[src/rtl/apb_fsm_controller.sv]
// APB master sequencer: runs one SETUP/ACCESS sequence per qualified AHB transfer.
// Optional macro PREADY_EN adds the PREADY input and APB wait states in ACCESS.
module apb_fsm_controller #(
   parameter int DATA_WIDTH   = 32,
   parameter int REGION_SHIFT = 26
) (
   input  logic                  HCLK,
   input  logic                  HRESET,
   input  logic                  valid,
   input  logic [1:0]            HTRANS,
   input  logic [31:0]           HADDR,
   input  logic                  HWRITE,
   input  logic [DATA_WIDTH-1:0] HWDATA,
`ifdef PREADY_EN
   input  logic                  PREADY,
`endif
   output logic                  HREADYout,
   output logic [31:0]           PADDR,
   output logic [DATA_WIDTH-1:0] PWDATA,
   output logic                  PWRITE,
   output logic [2:0]            PSELx,
   output logic                  PENABLE
);

   typedef enum logic [1:0] {
      IDLE   = 2'd0,
      WWAIT  = 2'd1,
      SETUP  = 2'd2,
      ACCESS = 2'd3
   } state_t;

   state_t                  state_q, state_d;
   logic [31:0]             addr_q;
   logic [DATA_WIDTH-1:0]   wdata_q;
   logic                    write_q;
   logic [2:0]              sel_q, sel_d;
   logic [2:0]              psel_q;
   logic                    penable_q;
   logic                    hready_q;
   logic                    start_s;
   logic                    load_s;
   logic                    done_s;
   logic                    unused_s;

   function automatic logic [2:0] region_sel(input logic [1:0] region);
      case (region)
         2'd0:    return 3'b001;
         2'd1:    return 3'b010;
         2'd2:    return 3'b100;
         default: return 3'b000;
      endcase
   endfunction

   // Only HTRANS[1] distinguishes NONSEQ/SEQ from IDLE/BUSY.
   assign start_s  = valid & HTRANS[1];
   assign unused_s = HTRANS[0];

`ifdef PREADY_EN
   assign done_s    = PREADY;
   assign HREADYout = (state_q == ACCESS) ? PREADY : hready_q;
`else
   assign done_s    = 1'b1;
   assign HREADYout = hready_q;
`endif

   assign PADDR   = addr_q;
   assign PWDATA  = wdata_q;
   assign PWRITE  = write_q;
   assign PSELx   = psel_q;
   assign PENABLE = penable_q;

   // Next-state and latch-enable decode.
   always_comb begin
      state_d = state_q;
      load_s  = 1'b0;
      case (state_q)
         IDLE: begin
            if (start_s) begin
               load_s  = 1'b1;
               state_d = HWRITE ? WWAIT : SETUP;
            end else begin
               state_d = IDLE;
            end
         end
         WWAIT:  state_d = SETUP;
         SETUP:  state_d = ACCESS;
         ACCESS: begin
            if (!done_s) begin
               state_d = ACCESS;
            end else if (start_s) begin
               load_s  = 1'b1;
               state_d = HWRITE ? WWAIT : SETUP;
            end else begin
               state_d = IDLE;
            end
         end
         default: state_d = IDLE;
      endcase
      sel_d = load_s ? region_sel(HADDR[REGION_SHIFT+1:REGION_SHIFT]) : sel_q;
   end

   // State, transfer registers and outputs pre-decoded from the next state.
   always_ff @(posedge HCLK) begin
      if (HRESET) begin
         state_q   <= IDLE;
         addr_q    <= 32'd0;
         wdata_q   <= '0;
         write_q   <= 1'b0;
         sel_q     <= 3'b000;
         psel_q    <= 3'b000;
         penable_q <= 1'b0;
         hready_q  <= 1'b1;
      end else begin
         state_q <= state_d;
         sel_q   <= sel_d;
         if (load_s) begin
            addr_q  <= HADDR;
            write_q <= HWRITE;
         end
         if (state_q == WWAIT) begin
            wdata_q <= HWDATA;
         end
         psel_q    <= ((state_d == SETUP) || (state_d == ACCESS)) ? sel_d : 3'b000;
         penable_q <= (state_d == ACCESS);
         hready_q  <= (state_d == IDLE) || (state_d == ACCESS);
      end
   end

endmodule

[config.mk]
export PLATFORM = ihp-sg13g2
export DESIGN_NAME = apb_fsm_controller
export DESIGN_NICKNAME = d
export VERILOG_FILES = /design/src/rtl/apb_fsm_controller.sv
export SDC_FILE = /design/constraint.sdc
export NUM_CORES = 1
export LEC_CHECK = 0
export BUFFER_PORTS_ARGS = -buffer_cell sg13g2_buf_2
export CORE_MARGIN = 22
export CORE_UTILIZATION = 45
export DETAILED_ROUTE_END_ITERATION = 10
export PLACE_DENSITY = 0.84
export REMOVE_ABC_BUFFERS = 1
export SETUP_SLACK_MARGIN = 0.02
export SYNTH_ARGS = -nofsm -noshare
export SYNTH_HDL_FRONTEND = slang
export SYNTH_SLANG_ARGS = --single-unit
[constraint.sdc]
create_clock -name HCLK -period 0.9 [get_ports HCLK]
set_input_delay 0.135 -clock HCLK [delete_from_list [all_inputs] [get_ports HCLK]]
set_output_delay 0.135 -clock HCLK [all_outputs]
set_load 0.01 [all_outputs]
### Word-level counts from Yosys, hierarchy flattened

Cells that the tools add are included.

* eq/ne operators: 7
* mux-type cells: 7
* bitwise gates (word level): 2
* reduce and logical (&&, ||, !) cells: 7

Operators by type and width (count)
* 2-bit == test (second input constant): 5
* 3-bit one-hot mux with 3 select lines: 1
* 2-bit logical NOT: 3
* 2-bit one-hot mux with 3 select lines: 1
* 2-bit by 1-bit == test with 1-bit output (second input constant): 2
* 2-bit 2-to-1 mux: 2
* 2-bit OR reduction: 2
* 3-bit 2-to-1 mux: 1
* 1-bit logical OR: 2
* 1-bit 2-to-1 mux: 2
* 1-bit AND: 1
* 1-bit inverter: 1

* register bits after elaboration: 75
* input bits: 70
* word-level logic and storage cells: 31

### Depth between registers and ports, before layout

Gate-level depths: netlist (run 1).

* word-level depth: 7
* mapped depth: 5
* gate-level depth less buffers: 3

### Worst setup path before layout (run 1)

No wires, ideal clock.

* kind: flip-flop to flip-flop
* from: register state_q[0]
* to: register psel_q[0], in the netlist PSELx[0]
* library setup time: 0.119 ns
* data arrival time: 0.872 ns
* data required time: 0.781 ns
* path slack: -0.091 ns
* stages on the path, launching flop included: 5
* path buffers: 1
* period minus slack after synthesis: 0.991 ns
* cell sequence: dfrbpq_1 xor2_1 buf_8 nor4_1 a21o_1

* longest elaborated chain between the ends: 7

RTL lines
* from (decl): line 32 `state_t state_q, state_d;`
* from (signal assigned): line 114 `state_q <= state_d;`
* 2-bit == test / 2-bit logical NOT (equally long branches): line 76 `case (state_q)`
* 2-bit OR reduction (no source line)
* 2-bit one-hot mux with 3 select lines: line 76
* 2-bit == test: line 123 `psel_q <= ((state_d == SETUP) || (state_d == ACCESS)) ? sel_d : 3'b000;`
* 1-bit logical OR: line 123
* 1-bit inverter (no source line)
* 2-bit OR reduction (no source line)
* to (signal assigned): line 123
* to (decl): line 37 `logic [2:0] psel_q;`

Several ways; a longest one is shown, not always the timed one.
A chain may end at the register's enable or synchronous reset.

### Worst setup path in the final report (run 1)

* from: register state_q[0]
* to: register wdata_q[1], in the netlist PWDATA[1]

* longest elaborated chain between the ends: 1

RTL lines
* 2-bit by 1-bit == test with 1-bit output: line 120 `if (state_q == WWAIT) begin`
* to (signal assigned): line 107 `wdata_q <= '0;`
* to (signal assigned): line 121 `wdata_q <= HWDATA;`
* to (decl): line 34 `logic [DATA_WIDTH-1:0] wdata_q;`

Every way passes these cells.

==> results of run 1 <==
## repair_timing
item / CTS / global route
setup buffers: 1 / 6
pin swaps: 12 / 65
hold buffers: 60 / 2
hold endpoints to repair: 60 / 2
setup endpoints to repair: 53 / 55
gates resized for setup: 13 / 45
## logic make-up after synthesis
family          share of synthesized area [%]
simple gates                            15.96
compound gates                          16.48
xor+xnor                               0.4828
flops                                   61.10
other cells                            0.1207
buf+inv                                 5.854
## power by group
| part | internal (mW) | total (mW) | switching, mW |
|---|---|---|---|
| sequential | 4.76 | 4.84 | 0.0738 |
| clock | 1.35 | 2.25 | 0.897 |
| combinational | 0.888 | 1.58 | 0.692 |
| total | 7.01 | 8.67 | 1.66 |
## flip-flops by register name, summed over array words and instances (netlist names)
| register | flops |
|---|---|
| PWDATA | 32 |
| PSELx | 3 |
| HREADYout | 1 |
| PENABLE | 1 |
| PWRITE | 1 |
| state_q | 2 |
| PADDR | 32 |
| sel_q | 3 |
## synthesized netlist by cell type (all sizes together), types with 2 or more instances
library cell and count:
a21o 3, a21oi 68, buf 30, dfrbpq 75, inv 2, nand2 67
nand2b 4, nand3 32, nor2b 2, nor4 3, o21ai 37, or3 3
## metal layers
layer / wire [µm] / vias up / track usage (%)
Metal5: 0 / - / 0
Metal4: 769 / 0 / 0.1600
Metal3: 8028 / 146 / 14.47
Metal2: 10230 / 1715 / 24.09
Metal1: - / 1790 / -
## how the worst max path moves through the flow
stage / startpoint / endpoint / slack [ns] / cells past startpoint
after global routing: state_q[0]$_SDFF_PP0_ / PWDATA[1]$_SDFFE_PP0P_ / -0.1 / 6
after floorplan: state_q[0]$_SDFF_PP0_ / sel_q[0]$_SDFF_PP0_ / -0.73 / 3
final: state_q[0]$_SDFF_PP0_ / PWDATA[1]$_SDFFE_PP0P_ / -0.04 / 6
after detailed placement: state_q[0]$_SDFF_PP0_ / sel_q[1]$_SDFF_PP0_ / -0.08 / 5
after CTS: state_q[1]$_SDFF_PP0_ / sel_q[1]$_SDFF_PP0_ / -0.001 / 5
after global placement: state_q[0]$_SDFF_PP0_ / sel_q[0]$_SDFF_PP0_ / -0.02 / 5
## worst register-to-register path: cells and delay by family, from the launching register on
kind / cells / stage delay [ns]
flip-flops: 1 / 0.20
buffers and inverters: 3 / 0.31
AND/OR/NAND/NOR: 2 / 0.15
AO/OA/AOI/OAI: 1 / 0.15
## area by class of cell
class / count / area [µm²]
clock buffers: 17 / 391.9
clock inverters: 5 / 27.22
fillers: 518 / 3101
inverters: 2 / 10.89
multi-input cells: 227 / 2063
flip-flops and latches: 75 / 3678
tie cells: 75 / 544.3
repair buffers: 263 / 3248
## stage by stage
stage	power [mW]	utilization, %	hold WS (ns)	setup slack (ns)	setup TNS, ns
3_5_place_dp	5.882	61.76	0.2893	-0.08155	-1.078
3_3_place_gp	5.841	61.76	0.2829	-0.02141	-0.2334
4_1_cts	8.334	73.11	0.001482	-0.001053	-0.001053
5_1_grt	8.948	76.26	-0.0007596	-0.09612	-0.9707
6_report	8.669	76.26	0.006898	-0.04187	-0.06352
2_1_floorplan	5.229	-	0.1877	-0.7348	-37.75
==> impl_metrics.json, run 1 <==
{
  "outcome": "finished, violations left",
  "violations": "max-fanout violations, negative setup slack",
  "crit_family": "buffers and inverters",
  "design_area_mm2": 0.009963,
  "crit_type": "reg -> reg",
  "reg2reg_depth": 6,
  "boundaryPins": 140,
  "slowest_stage": "dfrbpq_2",
  "synth-seq-area-share_pct": 61.10,
  "mostFrequentLayoutCells": "buf_2 (146), tiehi (75), dfrbpq_1 (73)",
  "cts_buffer_depth": 2,
  "vdd_drop_max_uv": 14080,
  "die_area_mm2": 0.02547,
  "yosysTopAreaCellShare_pct": 61.10,
  "post-route-min-period_ns": 0.9419,
  "synthCells": 335,
  "die_w_um": 159.6,
  "core_area_mm2": 0.01306,
  "setup_violations": 4,
  "critPathCaptureType": "flop",
  "drive_gt1_share_pct": 31.78,
  "arrival_ns": 1.12,
  "reg2reg_from": "state_q[0]$_SDFF_PP0_",
  "first_pass_iters": 4,
  "drv_fanout": 1,
  "crit_chain": "buf_1 -> nand2b_1 -> buf_8 -> buf_4 -> nand2_1 -> a21oi_1",
  "clkTransAtPathRegs_ns": 0.04,
  "numCtsBuffers": 17,
  "min-delay-start": "HADDR[27]",
  "max-cap-violations": 0,
  "ys_seq_elements": 75,
  "die_height_um": 159.6,
  "syn_area_mm2": 0.006013,
  "start_kind": "flop",
  "skew_ns": 0.006204,
  "p_leak_nw": 290.6,
  "syn_avg_cell_area_um2": 17.95,
  "grt_pass1_wl_um": 26680,
  "rrSetupSlack_ns": -0.04,
  "routed_wl_um": 19030,
  "tritoncts": "done",
  "layout.nets": 731,
  "synth_cell_types": 23,
  "hold_viol": 0,
  "drt_iter0_drc": 352,
  "setup_ws_ns": -0.04187,
  "yosys.area.top_type": "dfrbpq_1",
  "path_buf_inv": 3,
  "cts_root_buffer": "buf_4",
  "final_common_cell": "buf_2",
  "instances_no_fill": 664,
  "drc": 0,
  "grt_setup_unrepaired": "yes",
  "p_per_area_mw_per_mm2": 870.1,
  "routed-via-count": 3651,
  "fin_crit_sh_pct": 104.7,
  "slew_headroom_pct": 91.40,
  "dp.cells": 574,
  "syn_to_final_growth_pct": 65.69,
  "port_buffers": 138,
  "gr-total-overflow": 0,
  "required_ns": 1.08,
  "dpl_cell_area_mm2": 0.008069,
  "whs_path_depth": 3,
  "synthTopCellsByArea": "dfrbpq_1 (61%), a21oi_1 (10%), nand2_1 (8.1%), o21ai_1 (5.6%), nand3_1 (4.8%)",
  "num_rows": 30,
  "grt_max_degree": 17,
  "cp_max_fo": 8,
  "insertion_delay_ns": 0.33,
  "start_util_pct": 46.03,
  "antenna_found_initial": 0,
  "antenna_cells": 0,
  "ant_nets": 0,
  "h-tree-depth": 4,
  "clock.fmax_ghz": 1.062,
  "clock_sinks": 75,
  "gp_congestion": 0.5970,
  "slowest_delay_ns": 0.20,
  "worst_pin_slew_ns": 0.2156,
  "synth_ff_type": "dfrbpq_1",
  "drv_slew": 0,
  "hold_path.class": "in -> reg",
  "grt_usage_pct": 9.389,
  "reg2reg_to": "PWDATA[1]$_SDFFE_PP0P_",
  "whs_endpoint": "PADDR[27]$_SDFFE_PP0P_",
  "wl_per_cell_um": 28.66,
  "yosys_warnings": 1,
  "grt_pass1_vias": 3608,
  "vias_per_cell": 5.498,
  "tap_cells": 0,
  "post-dp-hpwl_um": 12150
}
Note: power is estimated with default switching activity, not from simulation.
==> inputs of run 2 (changes only) <==
--- a/config.mk
+++ b/config.mk
@@ -7,9 +7,10 @@
 export LEC_CHECK = 0
 export BUFFER_PORTS_ARGS = -buffer_cell sg13g2_buf_2
 export CORE_MARGIN = 22
-export CORE_UTILIZATION = 45
+export CORE_UTILIZATION = 46
+export CTS_BUF_LIST = sg13g2_buf_8
 export DETAILED_ROUTE_END_ITERATION = 10
-export PLACE_DENSITY = 0.84
+export PLACE_DENSITY = 0.85
 export REMOVE_ABC_BUFFERS = 1
 export SETUP_SLACK_MARGIN = 0.02
 export SYNTH_ARGS = -nofsm -noshare
==> impl_metrics.json, run 2 (synthesis gave the netlist of run 1 again) <==
{
  "core_area_mm2": 0.01295,
  "grt_max_degree": 17,
  "die_w_um": 158.3,
  "wl_metal4_um": 250,
  "slowest_stage": "dfrbpq_2",
  "numCtsBuffers": 17,
  "min-delay-start": "HWDATA[16]",
  "grt_pass1_vias": 3237,
  "die_height_um": 158.3,
  "p_comb_share_pct": 14.0,
  "setup_violations": 1,
  "antenna_found_initial": 0,
  "h-tree-depth": 4,
  "wl_per_cell_um": 24.85,
  "start_util_pct": 46.41,
  "drv_fanout": 1,
  "clock_power_share_pct": 27.5,
  "syn_to_final_growth_pct": 44.75,
  "hold_viol": 0,
  "wl_metal3_um": 7357,
  "hold_path.class": "in -> reg",
  "postCtsHoldBufs": 0,
  "slowest_delay_ns": 0.20,
  "cts_root_buffer": "buf_8",
  "cp_num_cells": 5,
  "port_buffers": 138,
  "ant_nets": 0,
  "cp_max_fo": 7,
  "final_common_cell": "buf_2",
  "violations": "max-fanout violations, negative setup slack",
  "tritoncts": "done",
  "crit_type": "reg -> reg",
  "start_kind": "flop",
  "worstSetupStartpoint": "state_q[0]$_SDFF_PP0_",
  "intPower_mw": 6.738,
  "slew_headroom_pct": 89.91,
  "dp.cells": 570,
  "tap_cells": 0,
  "crit_chain": "xor2_1 -> buf_4 -> buf_2 -> o21ai_1 -> a21oi_1",
  "post-dp-hpwl_um": 12050,
  "skew_ns": 0.002032,
  "grt_usage_pct": 7.863,
  "clkTransAtPathRegs_ns": 0.03,
  "switching_share_pct": 18.48,
  "p_leak_nw": 321.8,
  "reg2reg_from": "state_q[0]$_SDFF_PP0_",
  "boundaryPins": 140,
  "worst_pin_slew_ns": 0.2530,
  "dpl_cell_area_mm2": 0.008105,
  "cts_buffer_depth": 2,
  "num_rows": 30,
  "reg2reg_depth": 5,
  "arrival_ns": 1.00,
  "grt_pass1_wl_um": 21570,
  "fin_crit_sh_pct": 100.5,
  "drive_gt1_share_pct": 33.95,
  "setup_ws_ns": -0.004644,
  "critPathCaptureType": "flop",
  "vdd_drop_max_uv": 14180,
  "design_area_mm2": 0.008704,
  "drt_iter0_drc": 143,
  "routed_wl_um": 14860,
  "instances_no_fill": 598,
  "drc": 0,
  "layout.nets": 665,
  "grt_setup_unrepaired": "yes",
  "whs_path_depth": 3,
  "gr-total-overflow": 0,
  "clock_sinks": 75,
  "power.total_mw": 8.267,
  "gp_congestion": 0.5776,
  "post-route-min-period_ns": 0.9046,
  "die_area_mm2": 0.02507,
  "drv_slew": 0,
  "vias_per_cell": 5.177,
  "seq_power_share_pct": 58.5,
  "antenna_cells": 0,
  "p_per_area_mw_per_mm2": 949.8,
  "clock.fmax_ghz": 1.105,
  "outcome": "finished, violations left",
  "first_pass_iters": 4,
  "required_ns": 1.00,
  "routedLengthmetal2_um": 7251,
  "max-cap-violations": 0,
  "crit_family": "buffers and inverters",
  "p_sw_mw": 1.528,
  "path_buf_inv": 2,
  "insertion_delay_ns": 0.22,
  "routed-via-count": 3096,
  "mostFrequentLayoutCells": "buf_2 (153), tiehi (75), dfrbpq_1 (73)"
}
run 2: changes by cell type in the layout (fill, tap and decap cells not counted), sizes merged:
cell	previous run	this run
dlygate4sd3	62	0
buf	218	214
run 2: cell type report:
type / instances / area (µm²)
clock buffers: 17 / 401.0
clock inverters: 5 / 27.22
fillers: 657 / 4251
inverters: 2 / 10.89
multi-input cells: 227 / 2039
flip-flops and latches: 75 / 3678
tie cells: 75 / 544.3
repair buffers: 197 / 2003
run 2: metal layers:
| metal | share of wire, % | up-vias | GRT usage, % |
|---|---|---|---|
| Metal5 | 0 | - | 0 |
| Metal4 | 1.7 | 0 | 0 |
| Metal3 | 50 | 50 | 13.38 |
| Metal2 | 49 | 1388 | 18.65 |
| Metal1 | - | 1658 | - |
run 2: per-stage QoR:
| stage | setup WS (ns) | hold slack [ns] | utilization, % | setup TNS (ns) |
|---|---|---|---|---|
| 6_report | -0.004644 | 0.07891 | 67.18 | -0.004644 |
| 5_1_grt | -0.05061 | 0.07383 | 67.18 | -0.7444 |
| 4_1_cts | 0.006154 | 0.07121 | 66.46 | 0 |
| 3_5_place_dp | -0.07464 | 0.2892 | 62.56 | -0.9739 |
| 3_3_place_gp | -0.01290 | 0.2830 | 62.56 | -0.1056 |
| 2_1_floorplan | -0.7348 | 0.1877 | - | -37.75 |
run 2: power groups by stage:
stage	registers [mW]	logic (mW)	clock network (mW)
floorplan	4.90	0.330	0
global placement	4.86	1.03	0
detailed placement	4.87	1.05	0
CTS	4.84	1.09	2.32
global route	4.85	1.25	2.44
finish	4.84	1.16	2.27
run 2: worst paths after layout:
kind	endpoint	slack, ns
worst max-delay path	PADDR[7]$_SDFFE_PP0P_	-0.005
worst max register to register	PADDR[7]$_SDFFE_PP0P_	-0.005
worst min register to register	PWDATA[5]$_SDFFE_PP0P_	0.29
worst min-delay path	PWDATA[16]$_SDFFE_PP0P_	0.08
run 2: worst register-to-register path, delay by kind of cell, from the launching register on:
| family | cells | stage delay, ns |
|---|---|---|
| buffers and inverters | 2 | 0.25 |
| DFF | 1 | 0.20 |
| xor gates and xnor gates | 1 | 0.17 |
| AOI/OAI and AO/OA | 2 | 0.15 |
run 2: timing repair:
item,CTS,global route
gates resized for setup,8,17
setup endpoints to repair,59,66
pin swaps,24,23
setup buffers,6,2
==> inputs of run 3 (changes only) <==
--- a/config.mk
+++ b/config.mk
@@ -5,12 +5,13 @@
 export SDC_FILE = /design/constraint.sdc
 export NUM_CORES = 1
 export LEC_CHECK = 0
+export ABC_AREA = 1
 export BUFFER_PORTS_ARGS = -buffer_cell sg13g2_buf_2
 export CORE_MARGIN = 22
-export CORE_UTILIZATION = 46
+export CORE_UTILIZATION = 47
 export CTS_BUF_LIST = sg13g2_buf_8
 export DETAILED_ROUTE_END_ITERATION = 10
-export PLACE_DENSITY = 0.85
+export PLACE_DENSITY = 0.86
 export REMOVE_ABC_BUFFERS = 1
 export SETUP_SLACK_MARGIN = 0.02
 export SYNTH_ARGS = -nofsm -noshare
==> impl_metrics.json, run 3 <==
{
  "routedLengthmetal2_um": 8086,
  "path_buf_inv": 4,
  "ys_seq_elements": 75,
  "vdd_drop_max_uv": 24070,
  "drive_gt1_share_pct": 37.07,
  "grt_pass1_vias": 3299,
  "routed-via-count": 3231,
  "wl_per_cell_um": 23.50,
  "final_common_cell": "buf_2",
  "tap_cells": 0,
  "start_kind": "flop",
  "drc": 0,
  "drt_iter0_drc": 181,
  "wl_metal4_um": 323,
  "start_util_pct": 48.50,
  "crit_family": "buffers and inverters",
  "setup_ws_ns": -0.04110,
  "required_ns": 0.99,
  "yosys_warnings": 1,
  "port_buffers": 138,
  "clkTransAtPathRegs_ns": 0.03,
  "layout.nets": 728,
  "syn_to_final_growth_pct": 45.19,
  "arrival_ns": 1.03,
  "numCtsBuffers": 17,
  "gr-total-overflow": 0,
  "core_area_mm2": 0.01317,
  "p_per_area_mw_per_mm2": 946.9,
  "critPathCaptureType": "flop",
  "synth_ff_type": "dfrbpq_1",
  "postCtsHoldBufs": 0,
  "hold_path.class": "in -> reg",
  "slowest_stage": "dfrbpq_1",
  "antenna_cells": 0,
  "grt_pass1_wl_um": 22700,
  "synth-seq-area-share_pct": 57.51,
  "yosysMostFrequentCell": "dfrbpq_1",
  "synthTopCellsByArea": "dfrbpq_1 (58%), nor2_2 (6.6%), inv_1 (6.0%), nand3_1 (5.4%), nand2_1 (5.0%)",
  "yosysTopAreaCellShare_pct": 57.51,
  "fin_crit_sh_pct": 104.6,
  "cts_buffer_depth": 2,
  "skew_ns": 0.002334,
  "power.total_mw": 8.783,
  "syn_avg_cell_area_um2": 16.17,
  "synth_cell_types": 21,
  "violations": "max-fanout violations, negative setup slack",
  "wl_metal3_um": 7127,
  "setup_violations": 23,
  "max-cap-violations": 0,
  "grtUsagemetal3_pct": 13.00,
  "num_rows": 30,
  "h-tree-depth": 4,
  "ant_nets": 0,
  "cts_root_buffer": "buf_8",
  "first_pass_iters": 4,
  "post-route-min-period_ns": 0.9411,
  "routed_wl_um": 15540,
  "drv_fanout": 1,
  "cp_max_fo": 7,
  "p_leak_nw": 318.0,
  "ys_top_cells_by_count": "dfrbpq_1 (75), inv_1 (70), nand2_1 (44)",
  "finalSetupTns_ns": -0.4240,
  "die_area_mm2": 0.02579,
  "grt_util_metal4_pct": 0,
  "mostFrequentLayoutCells": "buf_2 (145), tiehi (75), inv_1 (75)",
  "hold_viol": 0,
  "clock.fmax_ghz": 1.063,
  "vias_per_cell": 4.888,
  "slew_headroom_pct": 93.22,
  "worst_pin_slew_ns": 0.1700,
  "die_w_um": 160.6,
  "drv_slew": 0,
  "tritoncts": "done",
  "crit_chain": "buf_1 -> nor2_2 -> buf_2 -> buf_8 -> buf_8 -> o21ai_1 -> a21oi_1",
  "clock_sinks": 75,
  "boundaryPins": 140,
  "gp_congestion": 0.5901,
  "yosys.area.top_type": "dfrbpq_1",
  "die_height_um": 160.6,
  "slowest_delay_ns": 0.18,
  "antenna_found_initial": 0,
  "crit_top_cell": "buf_8",
  "insertion_delay_ns": 0.22,
  "grt_usage_pct": 7.991,
  "grt_setup_unrepaired": "yes",
  "post-dp-hpwl_um": 12260,
  "crit_type": "reg -> reg",
  "grtUsagemetal2_pct": 19.73,
  "busiest_layer": "Metal2",
  "outcome": "finished, violations left",
  "syn_area_mm2": 0.006389,
  "grt_max_degree": 17,
  "synthCells": 395
}
[run 3: metal layers]
metal	up-vias	share of wire (%)
Metal2	1425	52
Metal3	69	46
Metal1	1737	-
Metal5	-	0
Metal4	0	2.1
[run 3: worst register-to-register path: cells and delay by family (launching register included)]
kind                   cells  stage delay (ns)
flip-flops                 1             0.18
AO/OA/AOI/OAI              2             0.15
buffers and inverters      4             0.35
AND/OR/NAND/NOR            1             0.13
[run 3: final cells by class]
type                       instances  area [µm²]
inverter                          73       413.7
timing repair buffer             194        2208
clock inverter                     5       27.22
tie                               75       544.3
sequential                        75        3676
fill                             615        3897
clock buffer                      17       401.0
multi-input combinational        222        2005
[run 3: path summary, 6_finish.rpt]
kind                    startpoint                       to  slack [ns]  cells after the start
max          state_q[1]$_SDFF_PP0_  PWDATA[13]$_SDFFE_PP0P_       -0.04                      7
min                     HWDATA[23]  PWDATA[23]$_SDFFE_PP0P_        0.07                      3
max reg2reg  state_q[1]$_SDFF_PP0_  PWDATA[13]$_SDFFE_PP0P_       -0.04                      7
min reg2reg    PWRITE$_SDFFE_PP0P_      PWRITE$_SDFFE_PP0P_        0.31                      2
[run 3: logic make-up after synthesis]
logic type      synth area share (%)
xor+xnor                      0.2272
other cells                   0.1136
simple gates                   21.19
buf+inv                        11.50
compound gates                 9.458
flops                          57.51
[run 3: repair_timing]
| item | 4_1_cts | 5_1_grt |
|---|---|---|
| resized for setup | 22 | 34 |
| pin swaps | 5 | 8 |
| setup buffers | 3 | 4 |
| endpoints found under the hold margin | 0 | 0 |
| setup endpoints to repair | 41 | 68 |
[run 3: report_power, final]
group	switching, mW	internal [mW]
combinational	0.717	0.771
clock	0.872	1.39
sequential	0.109	4.93
[run 3: per-stage QoR]
| stage | setup slack (ns) | std cells | util, % | cell area, µm² | hold slack (ns) |
|---|---|---|---|---|---|
| 2_1_floorplan | -0.7235 | 445 | - | 6597 | 0.1949 |
| 3_3_place_gp | -0.01561 | 632 | 63.65 | 8384 | 0.2855 |
| 3_5_place_dp | -0.07491 | 632 | 63.65 | 8384 | 0.2950 |
| 4_1_cts | -0.0006075 | 657 | 68.11 | 8972 | 0.05777 |
| 5_1_grt | -0.1129 | 661 | 70.41 | 9275 | 0.06298 |
| 6_report | -0.04110 | 661 | 70.41 | 9275 | 0.07313 |
